<file path="config.mk">
export PLATFORM = ihp-sg13g2
export DESIGN_NAME = seq_stream_ctrl
export DESIGN_NICKNAME = d
export VERILOG_FILES = /design/src/rtl/seqdet_pkg.sv /design/src/rtl/seq_hist_match.sv /design/src/rtl/seq_stream_ctrl.sv
export SDC_FILE = /design/constraint.sdc
export NUM_CORES = 1
export LEC_CHECK = 0
export ABC_CLOCK_PERIOD_IN_PS = 1400
export BUFFER_PORTS_ARGS = -buffer_cell sg13g2_buf_2
export CAP_MARGIN = 20
export CORE_MARGIN = 22
export CORE_UTILIZATION = 50
export CTS_CLUSTER_SIZE = 7
export DETAILED_ROUTE_END_ITERATION = 8
export PLACE_DENSITY_LB_ADDON = 0.2
export SYNTH_ARGS = -nofsm -noshare
export SYNTH_HDL_FRONTEND = slang
export SYNTH_HIERARCHICAL = 1
export SYNTH_SLANG_ARGS = --single-unit
</file>
<file path="constraint.sdc">
create_clock -name clk -period 1.4 [get_ports clk]
set_input_delay 0.28 -clock clk [delete_from_list [all_inputs] [get_ports clk]]
set_output_delay 0.28 -clock clk [all_outputs]
set_load 0.02 [all_outputs]
</file>
<file path="src/rtl/seqdet_pkg.sv">
// Shared types for the serial pattern detector: controller FSM states and reset pattern.
package seqdet_pkg;

  typedef enum logic [1:0] {
    ST_IDLE  = 2'd0,
    ST_SHIFT = 2'd1,
    ST_DONE  = 2'd2
  } state_t;

  localparam logic [3:0] PAT_RESET_DEF = 4'b0101;

endpackage

</file>
<file path="src/rtl/seq_hist_match.sv">
// Bit history shift register with a valid-bit counter and length-masked pattern compare.
// match is combinational on the bit being consumed this cycle (history including bit_in).
module seq_hist_match #(
  parameter int PAT_W = 4,
  parameter int LEN_W = $clog2(PAT_W + 1)
) (
  input  logic             clk,
  input  logic             reset_n,
  input  logic             bit_vld,
  input  logic             bit_in,
  input  logic [PAT_W-1:0] pattern,
  input  logic [LEN_W-1:0] len,
  input  logic             clear,
  output logic             match
);

  logic [PAT_W-1:0] hist;
  logic [PAT_W-1:0] hist_nxt;
  logic [PAT_W-1:0] mask;
  logic [PAT_W-1:0] ones;
  logic [LEN_W-1:0] vcnt;
  logic             cnt_ok;

  always_comb begin
    ones     = '1;
    hist_nxt = {hist[PAT_W-2:0], bit_in};
    mask     = ~(ones << len);
    // the incoming bit itself counts towards the required history depth
    cnt_ok   = (({1'b0, vcnt} + (LEN_W+1)'(1)) >= {1'b0, len});
    match    = bit_vld && cnt_ok && ((hist_nxt & mask) == (pattern & mask));
  end

  always_ff @(posedge clk or negedge reset_n) begin
    if (!reset_n) begin
      hist <= '0;
      vcnt <= '0;
    end else if (clear) begin
      hist <= '0;
      vcnt <= '0;
    end else if (bit_vld) begin
      hist <= hist_nxt;
      if (vcnt != LEN_W'(PAT_W)) vcnt <= vcnt + LEN_W'(1);
    end
  end

endmodule

</file>
<file path="src/rtl/seq_stream_ctrl.sv">
// Word-to-bit stream controller feeding seq_hist_match; one word per WORD_W+2 cycles, saturating hit count.
// Define SEQDET_IRQ_EN to add irq_thresh/irq (sticky threshold interrupt, cleared by count_clr).
module seq_stream_ctrl
  import seqdet_pkg::*;
#(
  parameter int              WORD_W    = 8,
  parameter int              PAT_W     = 4,
  parameter int              CNT_W     = 16,
  parameter logic [PAT_W-1:0] PAT_RESET = PAT_W'(PAT_RESET_DEF)
) (
  input  logic                         clk,
  input  logic                         reset_n,
  input  logic                         cfg_load,
  input  logic [PAT_W-1:0]             cfg_pattern,
  input  logic [$clog2(PAT_W+1)-1:0]   cfg_len,
  input  logic                         in_valid,
  input  logic [WORD_W-1:0]            in_data,
  output logic                         in_ready,
  input  logic                         count_clr,
  output logic                         hit,
  output logic [$clog2(WORD_W)-1:0]    hit_pos,
  output logic                         word_done,
  output logic                         busy,
  output logic [CNT_W-1:0]             hit_count
`ifdef SEQDET_IRQ_EN
  ,
  input  logic [CNT_W-1:0]             irq_thresh,
  output logic                         irq
`endif
);

  localparam int LEN_W = $clog2(PAT_W + 1);
  localparam int IDX_W = $clog2(WORD_W);

  state_t             state;
  state_t             state_nxt;
  logic [WORD_W-1:0]  word_sr;
  logic [IDX_W-1:0]   bit_idx;
  logic [PAT_W-1:0]   pat_q;
  logic [LEN_W-1:0]   len_q;
  logic [LEN_W-1:0]   len_norm;
  logic               accept;
  logic               cfg_take;
  logic               shift_vld;
  logic               last_bit;
  logic               match;

  // ---------------- FSM ----------------
  always_ff @(posedge clk or negedge reset_n) begin
    if (!reset_n) state <= ST_IDLE;
    else          state <= state_nxt;
  end

  always_comb begin
    state_nxt = state;
    in_ready  = 1'b0;
    busy      = 1'b1;
    word_done = 1'b0;
    shift_vld = 1'b0;
    unique case (state)
      ST_IDLE: begin
        busy     = 1'b0;
        in_ready = !cfg_load;
        if (in_valid && !cfg_load) state_nxt = ST_SHIFT;
      end
      ST_SHIFT: begin
        shift_vld = 1'b1;
        if (last_bit) state_nxt = ST_DONE;
      end
      ST_DONE: begin
        word_done = 1'b1;
        state_nxt = ST_IDLE;
      end
      default: state_nxt = ST_IDLE;
    endcase
  end

  assign accept   = in_valid && in_ready;
  assign cfg_take = cfg_load && (state == ST_IDLE);
  assign last_bit = (bit_idx == IDX_W'(WORD_W - 1));

  // ---------------- word serializer ----------------
  always_ff @(posedge clk or negedge reset_n) begin
    if (!reset_n) begin
      word_sr <= '0;
      bit_idx <= '0;
    end else if (accept) begin
      word_sr <= in_data;
      bit_idx <= '0;
    end else if (shift_vld) begin
      word_sr <= {word_sr[WORD_W-2:0], 1'b0};
      bit_idx <= bit_idx + IDX_W'(1);
    end
  end

  // ---------------- pattern configuration ----------------
  always_comb begin
    len_norm = cfg_len;
    if (cfg_len == '0 || cfg_len > LEN_W'(PAT_W)) len_norm = LEN_W'(PAT_W);
  end

  always_ff @(posedge clk or negedge reset_n) begin
    if (!reset_n) begin
      pat_q <= PAT_RESET;
      len_q <= LEN_W'(PAT_W);
    end else if (cfg_take) begin
      pat_q <= cfg_pattern;
      len_q <= len_norm;
    end
  end

  seq_hist_match #(
    .PAT_W (PAT_W),
    .LEN_W (LEN_W)
  ) u_match (
    .clk     (clk),
    .reset_n (reset_n),
    .bit_vld (shift_vld),
    .bit_in  (word_sr[WORD_W-1]),
    .pattern (pat_q),
    .len     (len_q),
    .clear   (cfg_take),
    .match   (match)
  );

  // ---------------- hit reporting and count ----------------
  always_ff @(posedge clk or negedge reset_n) begin
    if (!reset_n) begin
      hit     <= 1'b0;
      hit_pos <= '0;
    end else begin
      hit <= match;
      if (match) hit_pos <= bit_idx;
    end
  end

  always_ff @(posedge clk or negedge reset_n) begin
    if (!reset_n)                       hit_count <= '0;
    else if (count_clr)                 hit_count <= '0;
    else if (hit && (hit_count != '1))  hit_count <= hit_count + CNT_W'(1);
  end

`ifdef SEQDET_IRQ_EN
  always_ff @(posedge clk or negedge reset_n) begin
    if (!reset_n)                                            irq <= 1'b0;
    else if (count_clr)                                      irq <= 1'b0;
    else if ((irq_thresh != '0) && (hit_count >= irq_thresh)) irq <= 1'b1;
  end
`endif

endmodule

</file>
<file path="ihp-sg13g2_excerpts/config.mk">
# Some lines of ihp-sg13g2/config.mk
# The design's config.mk overrides what is set with ?=.
export DONT_USE_CELLS += \
sg13g2_lgcp_1 \
sg13g2_sighold \
sg13g2_slgcp_1 \
sg13g2_dfrbp_2
export CORE_MARGIN ?= 17.5
export PLACE_DENSITY ?= 0.65
export MIN_ROUTING_LAYER    ?= Metal2
export MAX_ROUTING_LAYER    ?= Metal5
</file>
<file path="ihp-sg13g2_excerpts/tech.lef">
# Some lines of ihp-sg13g2/lef/sg13g2_tech.lef
LAYER Metal1
  TYPE ROUTING ;
  DIRECTION HORIZONTAL ;
  PITCH 0.42 ;
  WIDTH 0.16 ;
END Metal1
LAYER Metal2
  TYPE ROUTING ;
  DIRECTION VERTICAL ;
  PITCH 0.48 ;
  WIDTH 0.20 ;
END Metal2
LAYER Metal3
  TYPE ROUTING ;
  DIRECTION HORIZONTAL ;
  PITCH 0.42 ;
  WIDTH 0.20 ;
END Metal3
LAYER Metal4
  TYPE ROUTING ;
  DIRECTION VERTICAL ;
  PITCH 0.48 ;
  WIDTH 0.20 ;
END Metal4
LAYER Metal5
  TYPE ROUTING ;
  DIRECTION HORIZONTAL ;
  PITCH 0.42 ;
  WIDTH 0.20 ;
END Metal5
# Some lines of ihp-sg13g2/lef/sg13g2_stdcell.lef
SITE CoreSite
  CLASS CORE ;
  SIZE 0.48 BY 3.78 ;
END CoreSite
</file>
<file path="ihp-sg13g2_excerpts/setRC.tcl">
# Some lines of ihp-sg13g2/setRC.tcl
# kohm/um and pF/um, for estimates until the routed wires are extracted.
set_layer_rc -layer Metal2 -resistance 2.53519E-03 -capacitance 1.69121E-04
set_layer_rc -layer Metal3 -resistance 1.54329E-03 -capacitance 1.82832E-04
set_layer_rc -layer Metal4 -resistance 6.31424E-04 -capacitance 1.66454E-04
set_layer_rc -layer Metal5 -resistance 6.84051E-04 -capacitance 8.57431E-05
set_wire_rc -signal -resistance 2.07259E-03 -capacitance 1.73072E-04
set_wire_rc -clock -resistance 2.48603E-03 -capacitance 1.44812E-04
</file>
<file path="ihp-sg13g2_excerpts/cells.lib">
/* Parts of the Liberty data used for synthesis and timing (excerpt, values as in the source).
   Cells: for some kinds of gate, the type with the most total area after synthesis. It also covers
   part of the worst setup path after synthesis. Delay tables are given for some arcs of that path,
   cut to the rows and columns near its slews and loads. Of an arc's conditions, only those that set
   its delay on the path are kept. Other cells, attributes and tables are omitted. */
/* ihp-sg13g2/lib/sg13g2_stdcell_typ_1p20V_25C.lib */
library (sg13g2_stdcell_typ_1p20V_25C) {
  delay_model : table_lookup;
  capacitive_load_unit (1,pf);
  leakage_power_unit : "1pW";
  time_unit : "1ns";
  voltage_unit : "1V";
  nom_temperature : 25;
  nom_voltage : 1.2;
  operating_conditions (sg13g2_stdcell_typ_1p20V_25C) {
    process : 1;
    temperature : 25;
    voltage : 1.2;
  }
  lu_table_template (TIMING_DELAY_7x7ds1) {
    variable_1 : input_net_transition;
    variable_2 : total_output_net_capacitance;
  }
  cell (sg13g2_a221oi_1) {
    area : 14.5152;
    pin (Y) {
      direction : "output";
      function : "!((A1*A2)+(B1*B2)+C1)";
      max_capacitance : 0.3;
      timing () {
        related_pin : "C1";
        timing_sense : negative_unate;
        timing_type : combinational;
        when : "(!A1 * !A2 * B1 * !B2)";
        cell_rise (TIMING_DELAY_7x7ds1) {
          index_1 ("0.0186, 0.0966");
          index_2 ("0.001, 0.0234, 0.039");
          values ( \
            "0.0608354, 0.227885, 0.341697", \
            "0.0892334, 0.26018, 0.37449" \
          );
        }
      }
    }
    pin (A1) {
      direction : "input";
      capacitance : 0.00296655;
    }
    pin (A2) {
      direction : "input";
      capacitance : 0.00300247;
    }
    pin (B1) {
      direction : "input";
      capacitance : 0.00292453;
    }
    pin (B2) {
      direction : "input";
      capacitance : 0.00302059;
    }
    pin (C1) {
      direction : "input";
      capacitance : 0.0028559;
    }
  }
  cell (sg13g2_buf_1) {
    area : 7.2576;
    pin (X) {
      direction : "output";
      function : "A";
      max_capacitance : 0.3;
      timing () {
        related_pin : "A";
        timing_sense : positive_unate;
        timing_type : combinational;
        cell_rise (TIMING_DELAY_7x7ds1) {
          index_1 ("0.0186, 0.0966, 0.174");
          index_2 ("0.001, 0.0234, 0.039, 0.0648");
          values ( \
            "0.0497009, 0.115315, 0.158891, 0.230819", \
            "0.0829743, 0.149228, 0.192875, 0.26469", \
            "0.103788, 0.170779, 0.214343, 0.286279" \
          );
        }
      }
    }
    pin (A) {
      direction : "input";
      capacitance : 0.00226339;
    }
  }
  cell (sg13g2_dfrbpq_1) {
    area : 48.9888;
    cell_leakage_power : 510.516;
    pin (Q) {
      direction : "output";
      function : "IQ";
      max_capacitance : 0.3;
      timing () {
        related_pin : "CLK";
        timing_sense : non_unate;
        timing_type : rising_edge;
        cell_rise (TIMING_DELAY_7x7ds1) {
          index_1 ("0.0186, 0.0966");
          index_2 ("0.001, 0.0234");
          values ( \
            "0.156312, 0.221556", \
            "0.193883, 0.259702" \
          );
        }
      }
    }
    pin (CLK) {
      direction : "input";
      capacitance : 0.00276968;
    }
    pin (D) {
      direction : "input";
      capacitance : 0.00141962;
    }
    pin (RESET_B) {
      direction : "input";
      capacitance : 0.00508666;
    }
    ff (IQ,IQN) {
      clear : "RESET_B'";
      clocked_on : "CLK";
      next_state : "D";
    }
  }
  cell (sg13g2_mux2_1) {
    area : 18.144;
    cell_leakage_power : 246.339;
    pin (X) {
      direction : "output";
      function : "(!S*A0)+(S*A1)";
      max_capacitance : 0.3;
      timing () {
        related_pin : "S";
        timing_sense : negative_unate;
        timing_type : combinational;
        when : "(A0 * !A1)";
        cell_fall (TIMING_DELAY_7x7ds1) {
          index_1 ("0.174, 0.3294");
          index_2 ("0.001, 0.0234, 0.039");
          values ( \
            "0.193266, 0.259153, 0.295551", \
            "0.223782, 0.289763, 0.326061" \
          );
        }
      }
    }
    pin (A0) {
      direction : "input";
      capacitance : 0.00278055;
    }
    pin (A1) {
      direction : "input";
      capacitance : 0.00288461;
    }
    pin (S) {
      direction : "input";
      capacitance : 0.00505031;
    }
  }
  cell (sg13g2_nand2_1) {
    area : 7.2576;
    cell_leakage_power : 81.2456;
    pin (Y) {
      direction : "output";
      function : "!(A*B)";
      max_capacitance : 0.3;
      timing () {
        related_pin : "A";
        timing_sense : negative_unate;
        timing_type : combinational;
        cell_fall (TIMING_DELAY_7x7ds1) {
          index_1 ("0.0966, 0.174, 0.3294");
          index_2 ("0.001, 0.0234, 0.039");
          values ( \
            "0.0529312, 0.165599, 0.230177", \
            "0.0657727, 0.201198, 0.27019", \
            "0.083334, 0.257155, 0.338092" \
          );
        }
      }
    }
    pin (A) {
      direction : "input";
      capacitance : 0.00288593;
    }
    pin (B) {
      direction : "input";
      capacitance : 0.00297812;
    }
  }
  cell (sg13g2_nor2b_1) {
    area : 9.072;
    pin (Y) {
      direction : "output";
      function : "!(A+!B_N)";
      max_capacitance : 0.3;
      timing () {
        related_pin : "B_N";
        timing_sense : positive_unate;
        timing_type : combinational;
        cell_rise (TIMING_DELAY_7x7ds1) {
          index_1 ("0.0186, 0.0966");
          index_2 ("0.001, 0.0234");
          values ( \
            "0.0718906, 0.203199", \
            "0.105429, 0.236985" \
          );
        }
      }
    }
    pin (A) {
      direction : "input";
      capacitance : 0.00292348;
    }
    pin (B_N) {
      direction : "input";
      capacitance : 0.00226593;
    }
  }
}
</file>
# == Word level (Yosys, flattened, before mapping) ==
# Cells that the tools add are included.
# Widths: inputs -> output; s select.
# totals
ff_bits,46
output_inout_bits,23
# classes
addsub,4
magnitude_cmp,2
eq_ne,8
shifts,1
n_mux,19
n_bitwise,3
n_reduce_logical,16
# op_table
operator,count
$mux 16,2
$mux 3,8
$add 16x1->16 const B,1
$mux 8,2
$ne 16x16->1 const B,1
$and 4x4->4,2
$reduce_bool 2->1,4
$add 3x1->3 const B,2
$logic_and 1x1->1,6
$add 3x1->4 const B,1
$eq 4x4->1,1
$ge 4x3->1,1
$mux 1,4
$mux 2,2
$ne 2x2->1 const B,2
$not 4->4,1
$pmux 2 s2,1
$reduce_and 2->1,2
$shl 4x3->4 const A,1
$eq 3x3->1 const B,1
$gt 3x3->1 const B,1
$logic_not 3->1,1
$ne 3x3->1 const B,1
$eq 2x1->1 const B,1
4 further kinds,4

# == Logic depth before layout (Yosys ltp) ==
# logic_depth
word_depth,5
mapped_depth,6
ltp_nobuf,6

# == By module ==
# The synthesis kept the hierarchy.
# modules_own_cells
mod,n_inst,cells_per_inst,area_per_inst_um2,seq_area_each_um2
seq_stream_ctrl,1,187,3387.2,1959.6
seq_hist_match,1,48,682.2,293.9

# == Worst setup path after synthesis ==
# Ideal clock, no wire load.
# synth_timing
path_kind,register to register
start,reg state[0]
end,reg hit_pos[0]
t_arrival_ns,1.183
t_required_ns,1.278
slack_ns,0.095
path_stages_with_launch,7
path_buffers,2
synth_period_minus_slack_ns,1.305
cell_sequence,dfrbpq_1 > nor2b_1 > buf_1 > buf_1 > nand2_1 > a221oi_1 > mux2_1
# synth_between
elab_chain_cells,4
# synth_lines
element,line_no,rtl
from (decl),seq_stream_ctrl.sv:35,state_t state;
from (signal assigned),seq_stream_ctrl.sv:51,else state <= state_nxt;
$eq 2x1->1,seq_stream_ctrl.sv:60,unique case (state)
$mux 1,seq_stream_ctrl.sv:60,
via shift_vld,seq_stream_ctrl.sv:44,logic shift_vld;
$logic_and 1x1->1 (2 in series),seq_hist_match.sv:30,match = bit_vld && cnt_ok && ((hist_nxt & mask) == (pattern & mask));
via match,seq_stream_ctrl.sv:46,logic match;
to (signal assigned),seq_stream_ctrl.sv:133,if (match) hit_pos <= bit_idx;
to (decl),seq_stream_ctrl.sv:21,"output logic [$clog2(WORD_W)-1:0] hit_pos,"
# The timed path passes the listed nets, and every way through them passes these cells.
# A chain may end at the register's enable or synchronous reset.

# == Final worst setup path ==
# layout_timing
start,reg pat_q[2]
end,reg hit_pos[2]
# layout_between
elab_chain_cells,3
# layout_lines
element,line_no,rtl
from (decl),seq_stream_ctrl.sv:39,logic [PAT_W-1:0] pat_q;
from (signal assigned),seq_stream_ctrl.sv:107,pat_q <= cfg_pattern;
$and 4x4->4,seq_hist_match.sv:30,
$eq 4x4->1,seq_hist_match.sv:30,
$logic_and 1x1->1,seq_hist_match.sv:30,
via match,seq_stream_ctrl.sv:46,
# The timed path passes the listed nets, and every way through them passes these cells.

# == Cells and area after synthesis, for the excerpt's cell types ==
# synth_cell_usage
cell,count,total_area_um2
dfrbpq_1,46,2253.5
nand2_1,31,225.0
mux2_1,11,199.6
nor2b_1,9,81.6
buf_1,7,50.8
a221oi_1,3,43.5
other types (24),128,1215.4
all cells,235,4069.4

# == Cell delays on the worst setup path before layout ==
# Ideal clock, no wire load.
# synth_launch
path_kind,register to register
launch_clk_at_ns,0.0000
# synth_path_arcs
cell,pins,edge_in_out,in_slew_ns,output_load_pF,cell_delay_ns,t_out_ns
dfrbpq_1,CLK->Q,rise->rise,0.0000,0.0135,0.1838,0.1838
nor2b_1,B_N->Y,rise->rise,0.0653,0.0137,0.1666,0.3504
buf_1,A->X,rise->rise,0.1340,0.0330,0.1863,0.5367
buf_1,A->X,rise->rise,0.1427,0.0281,0.1752,0.7119
nand2_1,A->Y,rise->fall,0.1233,0.0028,0.0669,0.7789
a221oi_1,C1->Y,fall->rise,0.0476,0.0167,0.1895,0.9684
mux2_1,S->X,rise->fall,0.2745,0.0014,0.2143,1.1826
# synth_path_end
t_arrival_ns,1.1826
t_required_ns,1.2779
slack_ns,0.0953

==> report_table.html <==
<table>
<tr><th>Metric</th><th>Value</th></tr>
<tr><th colspan="2">Run status</th></tr>
<tr><td>Run status</td><td>finished clean</td></tr>
<tr><th colspan="2">Placement</th></tr>
<tr><td>GPL Wtd Cong</td><td>slightly above 0.5</td></tr>
<tr><td>IO Port Bufs</td><td>42</td></tr>
<tr><td>HPWL after detailed placement</td><td>about 5500 um</td></tr>
<tr><td>Placed cell count</td><td>288</td></tr>
<tr><td>Instance area after placement</td><td>between 4000 and 5000 um2</td></tr>
<tr><th colspan="2">Timing</th></tr>
<tr><td>Minimum clock period</td><td>1.25 ns</td></tr>
<tr><td>Slew at the pin with the worst max-slew slack</td><td>between 0.3 and 0.4 ns</td></tr>
<tr><td>Final period utilization</td><td>~90%</td></tr>
<tr><td>Count of final max-slew check failures</td><td>0</td></tr>
<tr><td>Total Negative Setup Slacks</td><td>0 ns</td></tr>
<tr><td>Final setup viols</td><td>0</td></tr>
<tr><td>Clk_skew</td><td>0.00411 ns</td></tr>
<tr><td>Max-slew headroom at the worst pin</td><td>between 80 and 90%</td></tr>
<tr><td>Max frequency</td><td>between 0.8 and 0.9 GHz</td></tr>
<tr><td>Number of max-fanout violations in the final report</td><td>0</td></tr>
<tr><td>Unrepaired setup endpoints after global routing</td><td>no</td></tr>
<tr><td>Number of endpoints with negative hold slack in the final report</td><td>0</td></tr>
<tr><th colspan="2">Min path</th></tr>
<tr><td>Hold Path Cell Cnt</td><td>2</td></tr>
<tr><td>Worst Hold Path EP</td><td>pat_q[2]</td></tr>
<tr><td>Critical hold path startpoint</td><td>cfg_pattern[2]</td></tr>
<tr><td>Type of the tightest min-delay check</td><td>input pin to flip-flop</td></tr>
<tr><th colspan="2">Synthesis</th></tr>
<tr><td>Post-synthesis xor/xnor area fraction</td><td>~2.5%</td></tr>
<tr><td>Post-synthesis cell area</td><td>4070 um2</td></tr>
<tr><td>Post-synth top area share</td><td>55.4%</td></tr>
<tr><td>Largest area contributor in the netlist</td><td>sg13g2_dfrbpq_1</td></tr>
<tr><td>Top cells by area in the synthesized netlist</td><td>sg13g2_dfrbpq_1 55%, sg13g2_nand2_1 5.5%, sg13g2_mux2_1 4.9%</td></tr>
<tr><td>Post-synthesis cell count</td><td>between 200 and 250</td></tr>
<tr><td>Count of yosys warnings during synthesis</td><td>4</td></tr>
<tr><td>Post-synthesis register bit count</td><td>between 40 and 50</td></tr>
<tr><td>Multiplexer share of the synthesized area</td><td>4.90%</td></tr>
<tr><td>Post-synthesis simple-gate area fraction</td><td>a little under a quarter</td></tr>
<tr><td>Avg Cell Area, Syn</td><td>17.3 um2</td></tr>
<tr><td>Number of distinct library cells after synthesis</td><td>30</td></tr>
<tr><td>Syn nets</td><td>roughly 260</td></tr>
<tr><td>Largest family of logic cells by synthesized area</td><td>simple AND/OR/NAND/NOR gates</td></tr>
<tr><td>Fraction of the yosys area taken by sequential cells</td><td>between 50% and 60%</td></tr>
<tr><td>Area fraction in compound gates after synthesis</td><td>between 10% and 20%</td></tr>
<tr><td>Primary FF master, synth</td><td>sg13g2_dfrbpq_1</td></tr>
<tr><th colspan="2">Drt</th></tr>
<tr><td>Pre-antenna DRT Iters</td><td>4</td></tr>
<tr><td>Vias per cell</td><td>just over 6</td></tr>
<tr><td>Count of antenna-violating nets left after detailed routing</td><td>0</td></tr>
<tr><td>Average wire per cell in the routed design</td><td>about 24 um</td></tr>
<tr><td>Number of remaining DRC errors</td><td>0</td></tr>
<tr><td>Initial DRC count</td><td>a little over 90</td></tr>
<tr><td>Detailed Route WL</td><td>7050 um</td></tr>
<tr><td>Vias post-DR</td><td>about 1,800</td></tr>
<tr><th colspan="2">CTS</th></tr>
<tr><td>TritonCTS sink count</td><td>between 40 and 50</td></tr>
<tr><td>Buffer type at the clock tree root</td><td>sg13g2_buf_4</td></tr>
<tr><td>Number of buffers inserted for hold repair after clock tree synthesis</td><td>0</td></tr>
<tr><td>Clock latency on the worst-skew pair</td><td>about 0.23 ns</td></tr>
<tr><td>Post-CTS clock slew at the launch and capture registers of the worst setup and hold paths</td><td>0.05 ns</td></tr>
<tr><td>Total of cells resized after clock tree synthesis</td><td>0</td></tr>
<tr><td>TritonCTS clock tree</td><td>built</td></tr>
<tr><td>Post-CTS setup repair buffer count</td><td>0</td></tr>
<tr><td>Buffers from clock root to sink, at most</td><td>2</td></tr>
<tr><td>TritonCTS buffer count</td><td>9</td></tr>
<tr><td>Number of levels the H-tree was split into</td><td>3</td></tr>
<tr><th colspan="2">Critical path</th></tr>
<tr><td>Count of cells along the worst register-to-register path</td><td>6</td></tr>
<tr><td>Startpoint of the lowest-slack register-to-register path</td><td>pat_q[2]</td></tr>
<tr><td>Data required time of the worst path</td><td>between 1.5 and 2 ns</td></tr>
<tr><td>Worst Path Arrival</td><td>roughly 1.4 ns</td></tr>
<tr><td>End of the worst register-to-register path</td><td>hit_pos[2]</td></tr>
<tr><td>Flop2flop setup slack</td><td>about 0.15 ns</td></tr>
<tr><td>Crit path largest cell delay</td><td>~0.29 ns</td></tr>
<tr><td>CP Launch Type</td><td>flip-flop</td></tr>
<tr><td>Critical path cell sequence</td><td>inv_1 &gt; xor2_1 &gt; a221oi_1 &gt; o21ai_1 &gt; a221oi_1 &gt; mux2_1</td></tr>
<tr><td>Cell at the slowest stage of the critical path</td><td>sg13g2_a221oi_1</td></tr>
<tr><td>Worst-path maximum fanout</td><td>4</td></tr>
<tr><td>Most frequent cell on the critical path</td><td>sg13g2_a221oi_1</td></tr>
<tr><td>Start-to-end type of the worst setup path</td><td>flip-flop to flip-flop</td></tr>
<tr><td>Kind of capture point of the worst setup path</td><td>flip-flop</td></tr>
<tr><th colspan="2">Finish</th></tr>
<tr><td>N_diodes</td><td>0</td></tr>
<tr><td>Fraction of final layout cells sized beyond drive strength 1</td><td>about a fifth</td></tr>
<tr><td>Finished Cell Area</td><td>between 4000 and 5000 um2</td></tr>
<tr><td>Count of nets after finishing</td><td>319</td></tr>
<tr><td>Area delta synth-&gt;final</td><td>14.7%</td></tr>
<tr><td>Number of standard cells in the final layout excluding fillers</td><td>~300</td></tr>
<tr><td>Number of filler cells placed in the layout</td><td>432</td></tr>
<tr><th colspan="2">Global routing</th></tr>
<tr><td>Gr usage total</td><td>approximately 5.7%</td></tr>
<tr><td>Overflow left after global routing</td><td>0</td></tr>
<tr><td>Wire length of the first global-routing pass</td><td>~11,000 um</td></tr>
<tr><td>Number of antenna violations at the first check in global routing</td><td>0</td></tr>
<tr><td>Pin count of the biggest net entering global routing</td><td>9</td></tr>
<tr><td>Via count of the first global-routing pass</td><td>1,789</td></tr>
<tr><th colspan="2">Floorplanning</th></tr>
<tr><td>Starting density of the core</td><td>between 50 and 60%</td></tr>
<tr><td>Die footprint</td><td>18,000 um2</td></tr>
<tr><td>Placeable core region</td><td>approximately 8000 um2</td></tr>
<tr><td>Tap cell count</td><td>0</td></tr>
<tr><td>Floorplan die height</td><td>roughly 130 um</td></tr>
<tr><td>Number of top-level pins</td><td>43</td></tr>
<tr><td>Row cnt</td><td>23</td></tr>
<tr><td>Die width</td><td>about 130 um</td></tr>
<tr><th colspan="2">Power and ir drop</th></tr>
<tr><td>Final Power</td><td>a little under 4 mW</td></tr>
<tr><td>Leakage power summed over all cells</td><td>approximately 220 nW</td></tr>
<tr><td>Power density over the cells</td><td>838 nW/um2</td></tr>
<tr><td>IR drop worst, VDD</td><td>between 8000 and 9000 uV</td></tr>
<tr><th colspan="2">Job</th></tr>
<tr><td>Max-cap viol count</td><td>0</td></tr>
</table>
## state kept, by name (all words and copies together), names as in the netlist
name	cells
bit_idx	3
hit_pos	3
u_match/vcnt	3
state	2
hit	1
pat_q	4
word_sr	8
hit_count	16
u_match/hist	3
len_q	3
## cell families after synthesis
| logic type | count (synthesis) |
|---|---|
| AND/OR/NAND/NOR | 105 |
| flip-flops | 46 |
| XOR/XNOR | 7 |
| buffers and inverters | 23 |
| multiplexers | 11 |
| AO/OA/AOI/OAI | 43 |
## cell type report
type	count	area (um2)	area share, %
Clock buffer	9	131	2.80
Clock inverter	2	10.9	0.233
Inverter	15	81.6	1.75
Multi-Input combinational cell	166	1660	35.6
Sequential cell	46	2250	48.3
Timing Repair Buffer	61	532	11.4
## how the worst max path moves through the flow
stage,to,cells past startpoint,from
3_5_place_dp,hit_pos[2],6,pat_q[2]
6_report,hit_pos[2],6,pat_q[2]
2_1_floorplan,hit_pos[0],6,state[0]
5_1_grt,hit_pos[2],6,len_q[2]
4_1_cts,hit_pos[2],6,pat_q[2]
3_3_place_gp,hit_pos[2],6,pat_q[2]
## layout by cell type, fill, tap and decap left out, drive strengths merged
cell type  count
buf           70
dfrbpq        46
nand2         32
a21oi         20
inv           17
nor2          17
o21ai         12
mux2          11
nor3          10
nor2b          9
nand2b         9
a22oi          7
nand4          5
nand3          5
xor2           5
or2            4
nor4           4
and4           3
a221oi         3
and3           2
and2           2
xnor2          2
or3            2
nand3b         1
a21o           1
## synth_stat cells (all sizes together) (3+ instances only)
cell type	instances
buf	8
nand4	5
mux2	11
nor2b	9
a21oi	20
xor2	5
o21ai	12
and4	3
a22oi	7
nor4	4
or2	4
nand2	32
nand3	5
nor2	17
inv	15
a221oi	3
dfrbpq	46
nor3	10
nand2b	9
## metal layers
| layer | vias to the layer above | track usage, % | wire length [um] |
|---|---|---|---|
| Metal1 | 973 | - | - |
| Metal2 | 811 | 14.8 | 3820 |
| Metal3 | 29 | 8.75 | 3140 |
| Metal4 | 0 | 0 | 90 |
| Metal5 | - | 0 | 0 |
## metrics by stage
step           utilization [%]  setup WS, ns  hold slack (ns)
5_1_grt                   59.8        0.0670            0.164
3_3_place_gp              58.0         0.201            0.273
6_report                  59.8         0.152            0.185
2_1_floorplan                -        0.0953            0.263
3_5_place_dp              58.0         0.164            0.279
4_1_cts                   59.8         0.152            0.177
## report_power, final
part           switching [mW]  internal [mW]  total (mW)
logic                   0.463          0.414       0.878
clock network           0.283          0.240       0.523
registers               0.192           2.32        2.51
total                   0.938           2.98        3.91
## critical path: cells and delay by family (launching register included)
family / cells / cell delay [ns]
xor gates and xnor gates: 1 / 0.11
buffers and inverters: 1 / 0.04
AOI/OAI and AO/OA: 3 / 0.56
DFF: 1 / 0.19
muxes: 1 / 0.22
Power figures use the tool's default switching activity.
